[src/rtl/timer_pkg.sv]
// rtl/timer_pkg.sv - register map, control layout and bus FSM states for wb_timer
package timer_pkg;

    typedef enum logic [2:0] {
        REG_CTRL     = 3'd0,
        REG_PRESCALE = 3'd1,
        REG_RELOAD   = 3'd2,
        REG_COUNT    = 3'd3,
        REG_STATUS   = 3'd4
    } reg_addr_t;

    localparam int CTRL_EN        = 0;
    localparam int CTRL_AUTO      = 1;
    localparam int CTRL_IRQ_EN    = 2;
    localparam int STATUS_EXPIRED = 0;

    typedef struct packed {
        logic irq_en;
        logic auto_rl;
        logic en;
    } ctrl_t;

    typedef enum logic [1:0] {
        BUS_IDLE,
        BUS_WAIT,
        BUS_ACK
    } bus_state_t;

    function automatic ctrl_t ctrl_from_word(input logic [15:0] w);
        ctrl_t c;
        c.irq_en  = w[CTRL_IRQ_EN];
        c.auto_rl = w[CTRL_AUTO];
        c.en      = w[CTRL_EN];
        return c;
    endfunction

endpackage

[src/rtl/if_wb.sv]
// rtl/if_wb.sv - 16-bit Wishbone bus shared by the J1 CPU and its peripherals
interface if_wb;
    logic        cyc;
    logic        stb;
    logic        we;
    logic [15:0] adr;
    logic [15:0] dat_m;
    logic [15:0] dat_s;
    logic        ack;

    modport master (output cyc, stb, we, adr, dat_m, input ack, dat_s);
    modport slave  (input cyc, stb, we, adr, dat_m, output ack, dat_s);
endinterface

[src/rtl/timer_core.sv]
// rtl/timer_core.sv - prescaler, down counter, sticky expiry flag and registered irq
module timer_core
    import timer_pkg::*;
(
    input  logic        clk,
    input  logic        reset,
    input  ctrl_t       ctrl,
    input  logic        ctrl_we,
    input  logic        ctrl_wdata_en,
    input  logic [15:0] prescale,
    input  logic [15:0] reload,
    input  logic        count_we,
    input  logic        status_we,
    input  logic [15:0] wdata,
    output logic [15:0] count,
    output logic        expired,
    output logic        en_clear,
    output logic        irq
);

    logic [15:0] psc_cnt;
    logic        tick;
    logic        expire;
    logic        en_rise;

    always_comb begin
        tick     = ctrl.en && (psc_cnt == 16'd0);
        expire   = tick && (count == 16'd0);
        en_clear = expire && !ctrl.auto_rl;
        en_rise  = ctrl_we && ctrl_wdata_en && !ctrl.en;
    end

    // Enabling restarts the prescale period so the first tick is PRESCALE+1 cycles out
    always_ff @(posedge clk or posedge reset) begin
        if (reset) begin
            psc_cnt <= 16'd0;
        end else if (en_rise) begin
            psc_cnt <= prescale;
        end else if (ctrl.en) begin
            if (psc_cnt == 16'd0) begin
                psc_cnt <= prescale;
            end else begin
                psc_cnt <= psc_cnt - 16'd1;
            end
        end
    end

    always_ff @(posedge clk or posedge reset) begin
        if (reset) begin
            count <= 16'd0;
        end else if (count_we) begin
            count <= wdata;
        end else if (tick) begin
            if (!expire) begin
                count <= count - 16'd1;
            end else if (ctrl.auto_rl) begin
                count <= reload;
            end
        end
    end

    always_ff @(posedge clk or posedge reset) begin
        if (reset) begin
            expired <= 1'b0;
        end else if (expire) begin
            expired <= 1'b1;
        end else if (status_we && wdata[STATUS_EXPIRED]) begin
            expired <= 1'b0;
        end
    end

    always_ff @(posedge clk or posedge reset) begin
        if (reset) begin
            irq <= 1'b0;
        end else begin
            irq <= expired && ctrl.irq_en;
        end
    end

endmodule

[src/rtl/wb_timer.sv]
// rtl/wb_timer.sv - Wishbone timer peripheral: bus FSM, register bank and read mux
module wb_timer
    import timer_pkg::*;
#(
    parameter int          WAIT_STATES   = 0,
    parameter logic [15:0] PRESCALE_INIT = 16'h0000
) (
    input  logic  clk,
    input  logic  reset,
    if_wb.slave   wb,
    output logic  irq
);

    localparam logic [3:0] WAIT_LOAD = (WAIT_STATES > 0) ? 4'(WAIT_STATES - 1) : 4'd0;

    bus_state_t  state;
    bus_state_t  state_next;
    logic [3:0]  wait_cnt;
    logic [3:0]  wait_cnt_next;
    logic        capture;
    reg_addr_t   adr_q;
    logic        we_q;
    logic [15:0] wdata_q;

    ctrl_t       ctrl;
    logic [15:0] prescale;
    logic [15:0] reload;
    logic [15:0] count;
    logic        expired;
    logic        en_clear;

    logic        ack_cycle;
    logic        wr;
    logic [15:0] rdata;
    logic        unused_adr;

    assign unused_adr = ^wb.adr[15:3];

    always_comb begin
        state_next    = state;
        wait_cnt_next = wait_cnt;
        capture       = 1'b0;
        case (state)
            BUS_IDLE: begin
                if (wb.cyc && wb.stb) begin
                    capture = 1'b1;
                    if (WAIT_STATES > 0) begin
                        state_next    = BUS_WAIT;
                        wait_cnt_next = WAIT_LOAD;
                    end else begin
                        state_next = BUS_ACK;
                    end
                end
            end
            BUS_WAIT: begin
                if (wait_cnt == 4'd0) begin
                    state_next = BUS_ACK;
                end else begin
                    wait_cnt_next = wait_cnt - 4'd1;
                end
            end
            BUS_ACK:  state_next = BUS_IDLE;
            default:  state_next = BUS_IDLE;
        endcase
    end

    always_ff @(posedge clk or posedge reset) begin
        if (reset) begin
            state    <= BUS_IDLE;
            wait_cnt <= 4'd0;
        end else begin
            state    <= state_next;
            wait_cnt <= wait_cnt_next;
        end
    end

    // The request is frozen at capture so a misbehaving master cannot alter it mid-access
    always_ff @(posedge clk or posedge reset) begin
        if (reset) begin
            adr_q   <= REG_CTRL;
            we_q    <= 1'b0;
            wdata_q <= 16'd0;
        end else if (capture) begin
            adr_q   <= reg_addr_t'(wb.adr[2:0]);
            we_q    <= wb.we;
            wdata_q <= wb.dat_m;
        end
    end

    assign ack_cycle = (state == BUS_ACK);
    assign wr        = ack_cycle && we_q;

    always_ff @(posedge clk or posedge reset) begin
        if (reset) begin
            ctrl <= '0;
        end else if (wr && adr_q == REG_CTRL) begin
            ctrl <= ctrl_from_word(wdata_q);
        end else if (en_clear) begin
            ctrl.en <= 1'b0;
        end
    end

    always_ff @(posedge clk or posedge reset) begin
        if (reset) begin
            prescale <= PRESCALE_INIT;
            reload   <= 16'd0;
        end else begin
            if (wr && adr_q == REG_PRESCALE) prescale <= wdata_q;
            if (wr && adr_q == REG_RELOAD)   reload   <= wdata_q;
        end
    end

    timer_core u_core (
        .clk           (clk),
        .reset         (reset),
        .ctrl          (ctrl),
        .ctrl_we       (wr && adr_q == REG_CTRL),
        .ctrl_wdata_en (wdata_q[CTRL_EN]),
        .prescale      (prescale),
        .reload        (reload),
        .count_we      (wr && adr_q == REG_COUNT),
        .status_we     (wr && adr_q == REG_STATUS),
        .wdata         (wdata_q),
        .count         (count),
        .expired       (expired),
        .en_clear      (en_clear),
        .irq           (irq)
    );

    always_comb begin
        rdata = 16'd0;
        case (adr_q)
            REG_CTRL:     rdata = {13'd0, ctrl};
            REG_PRESCALE: rdata = prescale;
            REG_RELOAD:   rdata = reload;
            REG_COUNT:    rdata = count;
            REG_STATUS:   rdata = {15'd0, expired};
            default:      rdata = 16'd0;
        endcase
    end

    assign wb.ack   = ack_cycle;
    assign wb.dat_s = ack_cycle ? rdata : 16'd0;

endmodule
[src/flat_wrapper.sv]
// flat-port wrapper written by rule: the top's interface ports become plain ports
module wb_timer_flat import timer_pkg::*;
#(
    parameter int          WAIT_STATES   = 0,
    parameter logic [15:0] PRESCALE_INIT = 16'h0000
)
  (clk, reset, irq, wb_cyc, wb_stb, wb_we, wb_adr, wb_dat_m, wb_ack, wb_dat_s);
  if_wb wb_i ();
  input  logic clk;
  input  logic reset;
  output logic irq;
  input wire logic [$bits(wb_i.cyc)-1:0] wb_cyc;
  input wire logic [$bits(wb_i.stb)-1:0] wb_stb;
  input wire logic [$bits(wb_i.we)-1:0] wb_we;
  input wire logic [$bits(wb_i.adr)-1:0] wb_adr;
  input wire logic [$bits(wb_i.dat_m)-1:0] wb_dat_m;
  output wire logic [$bits(wb_i.ack)-1:0] wb_ack;
  output wire logic [$bits(wb_i.dat_s)-1:0] wb_dat_s;
  assign wb_i.cyc = wb_cyc;
  assign wb_i.stb = wb_stb;
  assign wb_i.we = wb_we;
  assign wb_i.adr = wb_adr;
  assign wb_i.dat_m = wb_dat_m;
  assign wb_ack = wb_i.ack;
  assign wb_dat_s = wb_i.dat_s;
  wb_timer #(.WAIT_STATES(WAIT_STATES), .PRESCALE_INIT(PRESCALE_INIT)) u_core (.clk(clk), .reset(reset), .wb(wb_i), .irq(irq));
endmodule
[config.mk]
export PLATFORM = ihp-sg13g2
export DESIGN_NAME = wb_timer_flat
export DESIGN_NICKNAME = d
export VERILOG_FILES = /design/src/rtl/timer_pkg.sv /design/src/rtl/if_wb.sv /design/src/rtl/timer_core.sv /design/src/rtl/wb_timer.sv /design/src/flat_wrapper.sv
export SDC_FILE = /design/constraint.sdc
export NUM_CORES = 1
export LEC_CHECK = 0
export BUFFER_PORTS_ARGS = -buffer_cell sg13g2_buf_2
export CAP_MARGIN = 20
export CORE_MARGIN = 35
export CORE_UTILIZATION = 30
export DETAILED_ROUTE_END_ITERATION = 6
export GPL_TIMING_DRIVEN = 1
export REMOVE_ABC_BUFFERS = 1
export SETUP_SLACK_MARGIN = 0.05
export SYNTH_ARGS = -nofsm -noshare
export SYNTH_HDL_FRONTEND = slang
export SYNTH_SLANG_ARGS = --single-unit
[constraint.sdc]
create_clock -name clk -period 2.6 [get_ports clk]
set_input_delay 0.13 -clock clk [delete_from_list [all_inputs] [get_ports clk]]
set_output_delay 0.13 -clock clk [all_outputs]
set_load 0.02 [all_outputs]
==> results.yml <==
critical_path:
  crit_type: "reg2out"
  worstSetupPathDepth: 8
  worst_path_largest_cell_delay_ns: 0.29
  crit_fanout: 8
  r2r_start: "u_core.u_core.psc_cnt[9]"
  rr_worst_depth: 7
  crit_chain: "buf_1 > buf_1 > nand2_1 > o21ai_1 > a22oi_1 > o21ai_1 > and2_1 > buf_2"
  rr_endpoint: "u_core.u_core.count[4]"
  cp_slowest_cell: "buf_1"
  cp-end-kind: "primary output"
  arrival_ns: 1.63
  crit_family: "buffers and inverters"
  start_kind: "register"
  worstPathRequired_ns: 2.47
  cp_num_buf_inv: 3
  reg2reg_slack_ns: 0.87
global_routing:
  grt_pass1_wl_mm: 29.3
  grt_max_degree: 17
  grt_pass1_vias: 3949
  grt.overflow.total: 0
  antenna_found_initial: 0
  grt_util_all_layers_pct: 4.40
power_and_ir_drop:
  power_density_nw_per_um2: 515
  vdd_ir_drop_max_v: 0.0110
  leakage_nw: 1200
floorplanning:
  rows: 44
  dieWidth_microns: 241
  die_area_sq_um: 58300
  ios: 55
  core_sq_um: 28400
  nWellTaps: 0
  dieHeight_microns: 241
  start_util_pct: 31.0
synthesis:
  postSynthCellCount: 491
  syn_avg_cell_area_sq_um: 17.9
  synth-seq-area-share_pct: 50.0
  yosysWarnings: 1
  ys_types: 35
  synth_seq_cells: 90
  synth_area_sq_um: 8810
  ys.flop_type: "dfrbpq_1"
flow_run:
  drv_cap: 0
layout:
  layout_commonest_cell: "dfrbpq_1"
  syn_to_final_growth_pct: 14.7
  fill_cells: 1799
  nNetsFinal: 605
  utilization_pct: 35.6
  multi_input_area_sq_um: 3950
  ff_latch_area_sq_um: 4410
  n_antenna_cell: 0
  fin_area_sq_um: 10100
  finalNonFillerCells: 572
  mostFrequentLayoutCells: "90 x dfrbpq_1, 66 x mux2_1, 46 x buf_1"
  drive_above_1_share_pct: 12.1
clock_network:
  cts-root-buf: "buf_8"
  h-tree-depth: 4
  cts_buffer_depth: 2
  numCtsBuffers: 17
  insertion_delay_ns: 0.30
  cts_num_sinks: 90
  clkTransAtPathRegs_ns: 0.03
  cts_tree: "done"
  cts_resized: 0
timing:
  max-slew-margin-rel_pct: 83.8
  setup_violations: 0
  fin_crit_sh_pct: 67.7
  fmax_ghz: 0.568
  drv_fanout: 1
  hold_viol: 0
  setup_tns_ns: 0
  tightest_slew_ns: 0.407
  worst_clock_skew_ns: 0.00542
  layout_setup_ws_ns: 0.840
  min_period_ns: 1.76
  rsz0062_at_grt: "no"
  drv_slew: 0
hold_path:
  hp-class: "in2reg"
  whs_path_depth: 3
  min_to: "u_core.wdata_q[13]"
  holdCritStartpoint: "wb_dat_m[13]"
detailed_routing:
  via_count: 4040
  drc: 0
  routedWlPerCell_microns: 33.8
  routed_wl_mm: 19.3
  drt-pass1-iter-count: 4
  viasPerCell: 7.06
  drt_iter0_drc: 248
  postRouteAntennaNets: 0
  wl_metal3_mm: 8.56
  metal2_length_mm: 10.0
  metal4_length_microns: 734
placement:
  place.gp.congestion: 0.480
  io_buffer_count: 41
  hpwl_mm: 14.5
  placed_area_sq_um: 9180
  dp_slack_ns: 0.916
  dp.cells: 540
outcome:
  violations: "fanout limit"
  outcome: "finished, violations left"
[metrics by stage]
stage                     total power [mW]  hold WS (ns)
after CTS                             5.21       0.00174
after global routing                  5.43     0.0000751
after detailed placement              3.82         0.293
final                                 5.21        0.0148
after global placement                3.78         0.288
after floorplan                       3.47         0.226
[worst min-delay path: stages]
cell	delay [ns]
buf_2	0.06
nand2_1	0.05
o21ai_1	0.04
[power breakdown]
| group | internal (mW) | total [mW] | switching, mW |
|---|---|---|---|
| clock | 0.927 | 1.37 | 0.438 |
| combinational | 0.502 | 1.04 | 0.538 |
| sequential | 2.47 | 2.80 | 0.330 |
| total | 3.90 | 5.21 | 1.31 |
[flip-flops by register name (all words and copies together), names as in the netlist]
signal and flops:
u_core.reload 16, u_core.prescale 16, u_core.ctrl 3, u_core.u_core.count 16, u_core.u_core.expired 1, u_core.u_core.psc_cnt 16
u_core.wdata_q 16, u_core.state 1, u_core.we_q 1, u_core.adr_q 3, u_core.u_core.irq 1
[worst max path at each step]
stage,startpoint,end,slack [ns]
2_1_floorplan,u_core.state[1],u_core.reload[0],0.38
3_3_place_gp,u_core.u_core.psc_cnt[9],u_core.u_core.count[6],0.95
3_5_place_dp,u_core.u_core.psc_cnt[9],u_core.u_core.count[4],0.92
4_1_cts,u_core.adr_q[1],wb_dat_s[0],0.79
5_1_grt,u_core.adr_q[1],wb_dat_s[0],0.67
6_report,u_core.adr_q[1],wb_dat_s[0],0.84
[kinds of logic (layout without fill, tap and decap cells)]
family / Yosys count / in the layout / share of synthesized area (%)
DFF: 90 / 90 / 50.0
xor gates and xnor gates: 7 / 7 / 1.15
muxes: 68 / 68 / 14.5
buffers and inverters: 59 / 140 / 5.15
and+or+nand+nor: 163 / 163 / 17.1
AOI/OAI and AO/OA: 104 / 104 / 12.1
[cell type report]
type                       instances  share of cell area [%]
sequential                        90                    43.6
multi-input combinational        342                    39.1
timing repair buffer              96                    8.44
clock buffer                      17                    7.41
inverter                          21                    1.13
clock inverter                     6                   0.323
[layer usage]
metal	GRT usage (%)	up-vias	part of all wire (%)
Metal3	6.98	137	44
Metal5	0	-	0
Metal2	11.0	1916	52
Metal4	0.0442	0	3.8
Metal1	-	1987	-
[repair_timing]
item | CTS | global route
hold buffers | 3 | 6
setup buffers | 0 | 0
endpoints found under the hold margin | 3 | 6
setup endpoints to repair | 0 | 0
[cell usage after synthesis (2+ instances only)]
cell type  instances  area (sq um)
a22oi_1           31           336
nor2_1            27           196
a21o_1             5          63.5
nand3b_1           4          50.8
mux4_1             2          76.2
nand2_1           44           319
or4_1              4          58.1
or3_1              3          38.1
nor3_2             2          32.7
nor4_1            10           109
mux2_1            66          1200
and3_1             4          50.8
o21ai_1           37           336
inv_1             21           114
buf_2              9          81.6
nand3_1           18           163
nor3_1            16           145
a221oi_1           6          87.1
nand2b_1           7          63.5
a21oi_1           22           200
xor2_1             3          43.5
buf_8              2          47.2
a21oi_2            3          43.5
nor4_2             4          87.1
dfrbpq_1          90          4410
or2_1              3          27.2
and2_1             5          45.4
nor2b_1            8          72.6
buf_1             25           181
xnor2_1            4          58.1
buf_4              2          29.0
(Power assumes the default switching activity.)
